--- config.mk ---
export PLATFORM = ihp-sg13g2
export DESIGN_NAME = mdr_mem_ctrl
export DESIGN_NICKNAME = d
export VERILOG_FILES = /design/src/rtl/mdr_pkg.sv /design/src/rtl/mdr_load_align.sv /design/src/rtl/mdr_mem_ctrl.sv
export SDC_FILE = /design/constraint.sdc
export NUM_CORES = 1
export LEC_CHECK = 0
export ABC_CLOCK_PERIOD_IN_PS = 1210
export BUFFER_PORTS_ARGS = -buffer_cell sg13g2_buf_2
export CORE_ASPECT_RATIO = 1.1
export CORE_MARGIN = 20
export CORE_UTILIZATION = 40
export CTS_BUF_LIST = sg13g2_buf_8
export DETAILED_ROUTE_END_ITERATION = 12
export PLACE_DENSITY_LB_ADDON = 0.08
export SETUP_SLACK_MARGIN = 0.05
export SYNTH_ARGS = -nofsm -noshare
export SYNTH_HDL_FRONTEND = slang
export SYNTH_SLANG_ARGS = --single-unit
--- constraint.sdc ---
create_clock -name clock -period 1.21 [get_ports clock]
set_input_delay 0.1815 -clock clock [delete_from_list [all_inputs] [get_ports clock]]
set_output_delay 0.1815 -clock clock [all_outputs]
set_load 0.02 [all_outputs]
--- src/rtl/mdr_pkg.sv ---
// rtl/mdr_pkg.sv - Shared size codes, FSM encodings and byte-enable helper for the MDR.
package mdr_pkg;

  localparam logic [1:0] SZ_BYTE = 2'b00;
  localparam logic [1:0] SZ_HALF = 2'b01;
  localparam logic [1:0] SZ_WORD = 2'b10;

  localparam logic [1:0] S_IDLE    = 2'b00;
  localparam logic [1:0] S_RD_WAIT = 2'b01;
  localparam logic [1:0] S_WR_WAIT = 2'b10;

  // Widest byte-enable vector any instance may use; callers keep the low bits.
  localparam int MAX_BE_W = 64;

  function automatic logic [MAX_BE_W-1:0] be_for_size(input logic [1:0] sz);
    case (sz)
      SZ_BYTE: return MAX_BE_W'(1);
      SZ_HALF: return MAX_BE_W'(3);
      default: return '1;
    endcase
  endfunction

endpackage

--- src/rtl/mdr_load_align.sv ---
// rtl/mdr_load_align.sv - Combinational sub-word extract with zero/sign extension.
module mdr_load_align
  import mdr_pkg::*;
#(
  parameter int DATA_WIDTH = 32
) (
  input  logic [DATA_WIDTH-1:0] data,
  input  logic [1:0]            size,
  input  logic                  sign,
  output logic [DATA_WIDTH-1:0] result
);

  logic ext_b;
  logic ext_h;

  assign ext_b = sign & data[7];
  assign ext_h = sign & data[15];

  // Per-bit loop keeps DATA_WIDTH=16 legal (no zero-width replication).
  always_comb begin
    result = data;
    for (int i = 8; i < DATA_WIDTH; i++) begin
      if (size == SZ_BYTE) begin
        result[i] = ext_b;
      end else if (size == SZ_HALF && i >= 16) begin
        result[i] = ext_h;
      end
    end
  end

endmodule

--- src/rtl/mdr_mem_ctrl.sv ---
// rtl/mdr_mem_ctrl.sv - Memory Data Register with req/ready memory handshake.
// Define MDR_TIMEOUT_EN to abort transactions after MAX_WAIT wait cycles.
module mdr_mem_ctrl
  import mdr_pkg::*;
#(
  parameter int DATA_WIDTH = 32,
  parameter int MAX_WAIT   = 16
) (
  input  logic                    clock,
  input  logic                    clear,
  input  logic                    enable,
  input  logic                    read,
  input  logic                    rd_start,
  input  logic                    wr_start,
  input  logic [1:0]              size,
  input  logic                    sign,
  input  logic [DATA_WIDTH-1:0]   BusMuxOut,
  input  logic [DATA_WIDTH-1:0]   Mdatain,
  input  logic                    mem_ready,
  output logic [DATA_WIDTH-1:0]   BusMuxIn,
  output logic [DATA_WIDTH-1:0]   Mdataout,
  output logic                    mem_req,
  output logic                    mem_we,
  output logic [DATA_WIDTH/8-1:0] mem_be,
  output logic                    busy,
  output logic                    done,
  output logic                    err
);

  localparam int BE_W = DATA_WIDTH / 8;

  logic [1:0]            state;
  logic [DATA_WIDTH-1:0] mdr_q;
  logic [1:0]            size_q;
  logic                  sign_q;
  logic                  err_q;
  logic [MAX_BE_W-1:0]   be_full;
  logic [1:0]            align_size;
  logic                  align_sign;
  logic [DATA_WIDTH-1:0] aligned;
  logic                  timeout_hit;

  assign be_full = be_for_size(size);

  // Direct loads in IDLE use live size/sign; memory reads use the values latched at start.
  assign align_size = (state == S_IDLE) ? size : size_q;
  assign align_sign = (state == S_IDLE) ? sign : sign_q;

  mdr_load_align #(.DATA_WIDTH(DATA_WIDTH)) u_align (
    .data   (Mdatain),
    .size   (align_size),
    .sign   (align_sign),
    .result (aligned)
  );

`ifdef MDR_TIMEOUT_EN
  localparam int CW = $clog2(MAX_WAIT + 1);
  logic [CW-1:0] wait_cnt;

  always_ff @(posedge clock or posedge clear) begin
    if (clear) begin
      wait_cnt <= '0;
    end else if (state == S_IDLE) begin
      wait_cnt <= '0;
    end else if (!mem_ready) begin
      wait_cnt <= wait_cnt + CW'(1);
    end
  end

  assign timeout_hit = (state != S_IDLE) && !mem_ready && (wait_cnt == CW'(MAX_WAIT - 1));
`else
  assign timeout_hit = 1'b0;
`endif

  always_ff @(posedge clock or posedge clear) begin
    if (clear) begin
      state   <= S_IDLE;
      mdr_q   <= '0;
      size_q  <= SZ_BYTE;
      sign_q  <= 1'b0;
      mem_req <= 1'b0;
      mem_we  <= 1'b0;
      mem_be  <= '0;
      done    <= 1'b0;
      err_q   <= 1'b0;
    end else begin
      done  <= 1'b0;
      err_q <= 1'b0;
      case (state)
        S_IDLE: begin
          if (rd_start) begin
            state   <= S_RD_WAIT;
            size_q  <= size;
            sign_q  <= sign;
            mem_req <= 1'b1;
            mem_we  <= 1'b0;
            mem_be  <= '0;
          end else if (wr_start) begin
            state   <= S_WR_WAIT;
            size_q  <= size;
            sign_q  <= sign;
            mem_req <= 1'b1;
            mem_we  <= 1'b1;
            mem_be  <= be_full[BE_W-1:0];
          end else if (enable) begin
            mdr_q <= read ? aligned : BusMuxOut;
          end
        end
        S_RD_WAIT, S_WR_WAIT: begin
          if (mem_ready || timeout_hit) begin
            if (mem_ready && state == S_RD_WAIT) begin
              mdr_q <= aligned;
            end
            state   <= S_IDLE;
            mem_req <= 1'b0;
            mem_we  <= 1'b0;
            mem_be  <= '0;
            done    <= mem_ready;
            err_q   <= ~mem_ready;
          end
        end
        default: begin
          state   <= S_IDLE;
          mem_req <= 1'b0;
          mem_we  <= 1'b0;
          mem_be  <= '0;
        end
      endcase
    end
  end

  assign BusMuxIn = mdr_q;
  assign Mdataout = mdr_q;
  assign busy     = (state != S_IDLE);
  assign err      = err_q;

endmodule
==> results of run 1 <==
-- Yosys cell counts, drive strengths merged, types with 2 or more instances --
cell type	number	area [µm²]
or2	2	18.14
mux2	36	653.2
a21oi	14	132.5
and4	2	29.03
nor2b	2	18.14
nand2	11	79.83
a22oi	19	206.1
a221oi	16	232.2
inv	23	130.6
nor3	2	18.14
o21ai	18	163.3
nor2	9	72.58
buf	53	419.1
a21o	3	38.10
and2	3	27.22
dfrbpq	41	2009
-- stage by stage --
step / hold WS (ns) / setup WS (ns) / total power (µW) / util, %
2_1_floorplan: 0.2571 / -0.05766 / 4964 / -
3_3_place_gp: 0.2808 / 0.03270 / 6000 / 52.91
3_5_place_dp: 0.2819 / -0.01556 / 6029 / 52.91
4_1_cts: 0.1561 / 0.04640 / 6998 / 55.47
5_1_grt: 0.1572 / -0.02912 / 7444 / 56.66
6_report: 0.1695 / 0.03264 / 7050 / 56.66
-- state kept, by name, indices dropped and copies added (netlist names) --
register	flops
BusMuxIn	32
size_q	2
state	1
mem_we	1
mem_req	1
mem_be	2
sign_q	1
done	1
-- worst min path at each step --
| stage | startpoint | endpoint | cells after the start |
|---|---|---|---|
| 5_1_grt | mem_ready | state[0] | 2 |
| 3_3_place_gp | mem_req | mem_req | 2 |
| 6_report | mem_ready | state[0] | 2 |
| 3_5_place_dp | mem_req | mem_req | 2 |
| 4_1_cts | mem_ready | state[0] | 2 |
| 2_1_floorplan | mem_ready | state[0] | 1 |
-- timing repair --
item	CTS	global route
setup endpoints to repair	23	31
resized for setup	4	14
setup buffers	1	8
hold endpoints to repair	0	0
pin swaps	1	19
gates cloned	0	0
-- cells by family after synthesis --
kind of cell           share of synthesized area [%]
flip-flops                                     46.84
buffers and inverters                          12.82
other                                         0.1692
multiplexers                                   15.23
AND/OR/NAND/NOR                                6.600
XOR/XNOR                                      0.3385
AO/OA/AOI/OAI                                  18.01
-- power by group through the flow --
stage | clock (µW) | sequential, µW | combinational (µW)
2_1_floorplan | 0 | 3250 | 1720
3_5_place_dp | 0 | 3010 | 3020
6_report | 947 | 2980 | 3120
3_3_place_gp | 0 | 3000 | 3000
5_1_grt | 1020 | 3060 | 3370
4_1_cts | 962 | 3000 | 3040
-- cell type report --
class / instances / share of cell area (%)
sequential: 41 / 34.10
timing repair buffer: 185 / 29.80
multi-input combinational: 140 / 29.52
clock buffer: 9 / 3.598
inverter: 23 / 2.214
clock inverter: 7 / 0.6458
tie: 1 / 0.1230
-- metal layers --
layer	vias to the layer above	track usage [%]	routed length, µm
Metal5	-	0	0
Metal2	989	18.91	6219
Metal3	21	12.11	5273
Metal1	1198	-	-
Metal4	0	0	128
-- worst reg2reg max path, stage by stage (launching register included) --
cell and delay [ns]:
dfrbpq_2 0.20, nor2_2 0.10, inv_4 0.05, mux2_2 0.19
buf_8 0.11, a221oi_1 0.19, a22oi_1 0.09, mux2_1 0.12
-- layout by cell type, fill, tap and decap left out, types with 6 or more instances in the layout --
cell      count
a22oi_1      19
o21ai_1      18
a21oi_1      13
buf_1        21
inv_1        29
buf_2       154
buf_8        16
nand2_1      11
a221oi_1     16
nor2_1        6
dfrbpq_1     39
mux2_1       35
==> impl_metrics.toml, run 1 <==
[setup_path]
critPathBufInv = 2
path_delay_family = "multiplexers"
ff2ff_path_depth = 7
cp_slowest_cell = "dfrbpq_2"
endpoint = "BusMuxIn[16]"
cp.depth = 7
cp.required_ns = 1.26
r2r-start = "mem_we"
path_max_fanout = 7
critPathCaptureType = "flip-flop"
reg2reg_to = "BusMuxIn[16]"
crit_chain = "nor2_2 > inv_4 > mux2_2 > buf_8 > a221oi_1 > a22oi_1 > mux2_1"
arrival_ns = 1.23
worstSetupStartpointType = "flip-flop"
critPathMaxStageDelay_ns = 0.20
worstSetupPathType = "reg -> reg"
startpoint = "mem_we"
ff2ff_setup_slack_ns = 0.03

[clock_tree]
clkLatencyLatePin_ns = 0.17
cts_root_buffer = "buf_8"
cts_tree = "built"
clk_pin_slew_ns = 0.03
cts_hold_buf = 0
cts_max_level = 3
clk_path_buf_depth = 2
clock-sinks = 41
cts_buffers = 9

[layout]
multi_input_area_mm2 = 0.001742
fillers = 583
area_growth_pct = 37.56
layout-drive-gt1-share_pct = 45.07
instances_no_fill = 406
regArea_mm2 = 0.002012
n_antenna_cell = 0
nets = 475
final_area_mm2 = 0.005900

[route]
routed_wl_mm = 11.62
drc = 0
drtIter0Drc = 144
routedWlPerCell_um = 28.62
ant_nets = 0
dr.pass1.iters = 4
viasPerCell = 5.438
vias = 2208

[floorplanning]
die_h_um = 148.6
start_util_pct = 41.18
pin_count = 147
core_mm2 = 0.01041
dieArea_mm2 = 0.02062
die_x_um = 138.7
n_tap_cell = 0
fp-row-count = 28

[synth]
yosysUniqueCellTypes = 26
ys_ff_latch = 41
dominantRegCellSynth = "dfrbpq_1"
yosys_warnings = 1
syn_inst = 258
synth-seq-area-share_pct = 46.84
synth.avg_cell_area_um2 = 16.62
netlist_area_mm2 = 0.004289
syn_nets = 332

[timing]
setup_viol = 0
rsz0062_at_grt = "yes"
worst_pin_slew_ns = 0.2055
fmax_mhz = 849.4
fin_worst_skew_ns = 0.003048
drv_slew = 0
relSlewSlack_pct = 91.81
finalWorstPathRequiredPeriod_ns = 1.177
hold_viol_final = 0
drv_fanout = 0
fin_tns_setup_ns = 0
post-route-period-util_pct = 97.30

[place]
io_buffers = 145
dp_hpwl_mm = 9.460
place.gp.congestion = 0.5532
place_area_mm2 = 0.005510
dp.cells = 381

[global_route]
grt-ovfl-total = 0
grt_first_pass_wirelength_mm = 16.80
track_usage_pct = 7.528
grt_pass1_vias = 2345
antenna_found_initial = 0
grt_max_degree = 9

[power]
switching_share_pct = 33.00
p_seq_share_pct = 42.3
p_int_uw = 4723
clockPowerShare_pct = 13.4
leakage_uw = 0.3241
peakVddDrop_mv = 7.869
share_comb_of_total_power_pct = 44.3
p_sw_uw = 2327
p_per_area_mw_per_mm2 = 1195

[hold_path]
hold_path_class = "in -> reg"

[run]
max_cap_violations = 0

[run_status]
outcome = "completed"
No activity file was read; power rests on OpenSTA's default activity.
==> inputs of run 2 (changes only) <==
--- a/config.mk
+++ b/config.mk
@@ -6,11 +6,11 @@
 export NUM_CORES = 1
 export LEC_CHECK = 0
 export ABC_CLOCK_PERIOD_IN_PS = 1210
-export BUFFER_PORTS_ARGS = -buffer_cell sg13g2_buf_2
+export BUFFER_PORTS_ARGS = -buffer_cell sg13g2_buf_4
 export CORE_ASPECT_RATIO = 1.1
 export CORE_MARGIN = 20
 export CORE_UTILIZATION = 40
-export CTS_BUF_LIST = sg13g2_buf_8
+export CTS_BUF_LIST = sg13g2_buf_2 sg13g2_buf_4 sg13g2_buf_8
 export DETAILED_ROUTE_END_ITERATION = 12
 export PLACE_DENSITY_LB_ADDON = 0.08
 export SETUP_SLACK_MARGIN = 0.05
==> impl_metrics.toml, run 2 (synthesis results as in run 1) <==
[global_route]
antenna_found_initial = 0
grt_max_degree = 9
grt_pass1_vias = 2453
grt-ovfl-total = 0
track_usage_pct = 7.941
grt_first_pass_wirelength_mm = 17.66

[setup_path]
arrival_ns = 1.27
reg2reg_to = "BusMuxIn[23]"
critPathCaptureType = "flip-flop"
path_max_fanout = 6
cp.required_ns = 1.33
r2r-start = "mem_we"
worstSetupStartpointType = "flip-flop"
ff2ff_path_depth = 7
worstSetupPathType = "reg -> reg"
ff2ff_setup_slack_ns = 0.06

[clock_tree]
cts_max_level = 3
clk_path_buf_depth = 2
clk_pin_slew_ns = 0.04
clkLatencyLatePin_ns = 0.23
cts_root_buffer = "buf_4"
cts_tree = "built"
clock-sinks = 41
cts_buffers = 9
cts_hold_buf = 0

[route]
drtIter0Drc = 143
ant_nets = 0
viasPerCell = 5.434
dr.pass1.iters = 4
vias = 2239
drc = 0
routed_wl_mm = 11.82
routedWlPerCell_um = 28.68

[power]
p_per_area_mw_per_mm2 = 1105
peakVddDrop_mv = 12.37
leakage_uw = 0.2980

[place]
io_buffers = 145
place_area_mm2 = 0.006298
dp_hpwl_mm = 9.878
place.gp.congestion = 0.5628

[layout]
fillers = 518
final_cell_mix = "buf_4, dfrbpq_1, mux2_1"
nets = 481
final_area_mm2 = 0.006682
final_common_cell = "buf_4"
final_util_pct = 64.16
largest_reg_flops = 32
layout-drive-gt1-share_pct = 44.66
n_antenna_cell = 0
area_growth_pct = 55.80

[timing]
fmax_mhz = 870.3
drv_slew = 0
relSlewSlack_pct = 91.68
finalWorstPathRequiredPeriod_ns = 1.149
post-route-period-util_pct = 94.96
setup_viol = 0
hold_ws_ns = 0.1086
fin_worst_skew_ns = 0.007441
rsz0062_at_grt = "yes"
hold_viol_final = 0
worst_pin_slew_ns = 0.2086
drv_fanout = 0

[floorplanning]
start_util_pct = 41.18
fp-row-count = 28
pin_count = 147
n_tap_cell = 0
die_h_um = 148.6
core_mm2 = 0.01041
die_x_um = 138.7
dieArea_mm2 = 0.02062

[hold_path]
hold_start = "mem_ready"
hold_path_class = "in -> reg"
holdPathStages = 2
whs_endpoint = "state[0]"

[run_status]
outcome = "completed"

[run]
max_cap_violations = 0
[run 2: worst max-delay path, cell delays in order (launching register included)]
cell	delay [ns]
dfrbpq_2	0.20
nor2_2	0.11
inv_4	0.05
mux2_2	0.20
buf_8	0.10
a221oi_1	0.16
a22oi_1	0.10
mux2_1	0.12
[run 2: stage by stage]
step	worst slack, ns	TNS [ns]	std cells	power (µW)
2_1_floorplan	-0.05766	-0.5763	258	4964
3_3_place_gp	0.003270	0	385	6550
3_5_place_dp	-0.009165	-0.01421	385	6603
4_1_cts	0.04899	0	409	7303
5_1_grt	0.002475	0	412	7791
6_report	0.06097	0	412	7385
[run 2: worst max-delay path by stage]
stage,cells after the start,slack [ns],from,endpoint
after global routing,7,0.002,mem_we,BusMuxIn[28]
after floorplan,9,-0.06,mem_we,BusMuxIn[16]
after detailed placement,7,-0.009,mem_we,BusMuxIn[16]
final,7,0.06,mem_we,BusMuxIn[23]
after CTS,7,0.05,mem_we,BusMuxIn[24]
after global placement,7,0.003,mem_we,BusMuxIn[31]
[run 2: layer usage]
layer / wire (µm) / GRT usage (%)
Metal5: 0 / 0
Metal4: 116 / 0
Metal3: 5419 / 12.55
Metal2: 6282 / 20.25
[run 2: area by class of cell]
| class | instances | area (µm²) | area share (%) |
|---|---|---|---|
| Timing Repair Buffer | 191 | 2625 | 39.29 |
| Tie cell | 1 | 7.258 | 0.1086 |
| Clock buffer | 9 | 130.6 | 1.955 |
| Clock inverter | 7 | 38.10 | 0.5702 |
| Multi-Input combinational cell | 140 | 1738 | 26.01 |
| Sequential cell | 41 | 2012 | 30.11 |
| Inverter | 23 | 130.6 | 1.955 |
[run 2: repair_timing]
action | in CTS | in global routing
pin swaps | 1 | 13
setup endpoints to repair | 21 | 32
setup buffers | 8 | 4
gates resized for setup | 6 | 16
gates cloned | 0 | 0
[run 2: power by group]
| group | internal (µW) | switching (µW) | total (µW) |
|---|---|---|---|
| combinational | 2030 | 1720 | 3750 |
| clock | 290 | 325 | 616 |
| sequential | 2700 | 326 | 3020 |
| total | 5020 | 2370 | 7390 |
==> inputs of run 3 (changes only) <==
--- a/config.mk
+++ b/config.mk
@@ -9,7 +9,7 @@
 export BUFFER_PORTS_ARGS = -buffer_cell sg13g2_buf_4
 export CORE_ASPECT_RATIO = 1.1
 export CORE_MARGIN = 20
-export CORE_UTILIZATION = 40
+export CORE_UTILIZATION = 43
 export CTS_BUF_LIST = sg13g2_buf_2 sg13g2_buf_4 sg13g2_buf_8
 export DETAILED_ROUTE_END_ITERATION = 12
 export PLACE_DENSITY_LB_ADDON = 0.08
==> impl_metrics.toml, run 3 (synthesis results as in run 1) <==
[timing]
relSlewSlack_pct = 84.63
setup_slack_ns = 0.04566
drv_fanout = 0
rsz0062_at_grt = "yes"
fin_worst_skew_ns = 0.004004
hold_viol_final = 0
setup_viol = 0
fin_tns_setup_ns = 0
worst_pin_slew_ns = 0.3855
post-route-period-util_pct = 96.23
finalWorstPathRequiredPeriod_ns = 1.164
drv_slew = 0
fmax_mhz = 858.9

[place]
dp.cells = 383
place_area_mm2 = 0.006334
post-place-ws_ns = -0.03075
io_buffers = 145
place.gp.congestion = 0.5356
dp_hpwl_mm = 10.17

[layout]
n_antenna_cell = 0
final_common_cell = "buf_4"
area_growth_pct = 55.58
final_area_mm2 = 0.006673
multi_input_area_mm2 = 0.001740
layout-drive-gt1-share_pct = 44.85
largest_reg_flops = 32
final_cell_mix = "buf_4, dfrbpq_1, mux2_1"
nets = 477
fillers = 478
instances_no_fill = 408
regArea_mm2 = 0.002010

[setup_path]
arrival_ns = 1.28
path_max_fanout = 5
worstSetupStartpointType = "flip-flop"
cp.required_ns = 1.33
worstSetupPathType = "reg -> reg"
critPathCaptureType = "flip-flop"

[run]
max_cap_violations = 0

[clock_tree]
cts_buffers = 9
cts_root_buffer = "buf_4"
cts_max_level = 3
cts_hold_buf = 0
clk_path_buf_depth = 2
clkLatencyLatePin_ns = 0.23
cts_tree = "built"
clock-sinks = 41
clk_pin_slew_ns = 0.04

[global_route]
track_usage_pct = 8.516
grt_first_pass_wirelength_mm = 17.96
grt_max_degree = 9
grt_util_metal4_pct = 0
grt-ovfl-total = 0
grt_busiest_layer = "Metal2"
grt_use_metal2_pct = 22.26
antenna_found_initial = 0
grt_pass1_vias = 2419
use_metal3_pct = 12.78

[route]
routed_wl_mm = 12.04
ant_nets = 0
drc = 0
vias = 2249
dr.pass1.iters = 4
drtIter0Drc = 169
viasPerCell = 5.512
routedWlPerCell_um = 29.50

[hold_path]
hold_path_class = "in -> reg"

[floorplanning]
die_h_um = 144.8
pin_count = 147
dieArea_mm2 = 0.01957
n_tap_cell = 0
fp-row-count = 27
die_x_um = 135.2
core_mm2 = 0.009700
start_util_pct = 44.22

[power]
leakage_uw = 0.2537
peakVddDrop_mv = 8.233
p_per_area_mw_per_mm2 = 1109

[run_status]
outcome = "completed"
==> run 3: path summary, 6_finish.rpt <==
path	start	slack [ns]	to	cells past startpoint
max	mem_we	0.05	BusMuxIn[21]	7
min	mem_ready	0.11	state[0]	2
max reg2reg	mem_we	0.05	BusMuxIn[21]	7
min reg2reg	mem_req	0.29	mem_req	2
max in group asynchronous	clear	0.61	mem_req	4
min in group asynchronous	clear	0.31	BusMuxIn[1]	2
==> run 3: layout make-up <==
class / instances / share of cell area (%)
clock inverters: 7 / 0.5710
multi-input cells: 140 / 26.07
inverters: 23 / 1.958
clock buffers: 9 / 1.958
repair buffers: 187 / 39.21
tie cells: 1 / 0.1088
flip-flops and latches: 41 / 30.13
==> run 3: metal layers <==
layer   up-vias  wire length (µm)
Metal5        -                 0
Metal4        0               166
Metal3       33              5201
Metal2     1012              6668
Metal1     1204                 -
==> run 3: what timing repair did <==
action                     CTS  global route
gates resized for setup      7            13
setup endpoints to repair   17            31
pin swaps                    3            13
setup buffers                5             4
==> run 3: worst max-delay path, cell delays in order, from the launching register on <==
cell and delay (ns):
dfrbpq_2 0.20, nor2_2 0.10, buf_1 0.10, mux2_1 0.17
a21oi_2 0.15, buf_2 0.13, a22oi_1 0.06, mux2_1 0.13
==> run 3: metrics by stage <==
| stage | utilization [%] | hold slack, ns | total power [µW] |
|---|---|---|---|
| floorplan | - | 0.2571 | 4964 |
| global placement | 65.30 | 0.2783 | 6577 |
| detailed placement | 65.30 | 0.2808 | 6647 |
| CTS | 67.71 | 0.09450 | 7340 |
| global route | 68.80 | 0.09020 | 7798 |
| finish | 68.80 | 0.1052 | 7398 |
==> run 3: power by group <==
part | switching (µW) | internal, µW
combinational | 1710 | 2030
clock | 334 | 291
sequential | 334 | 2690
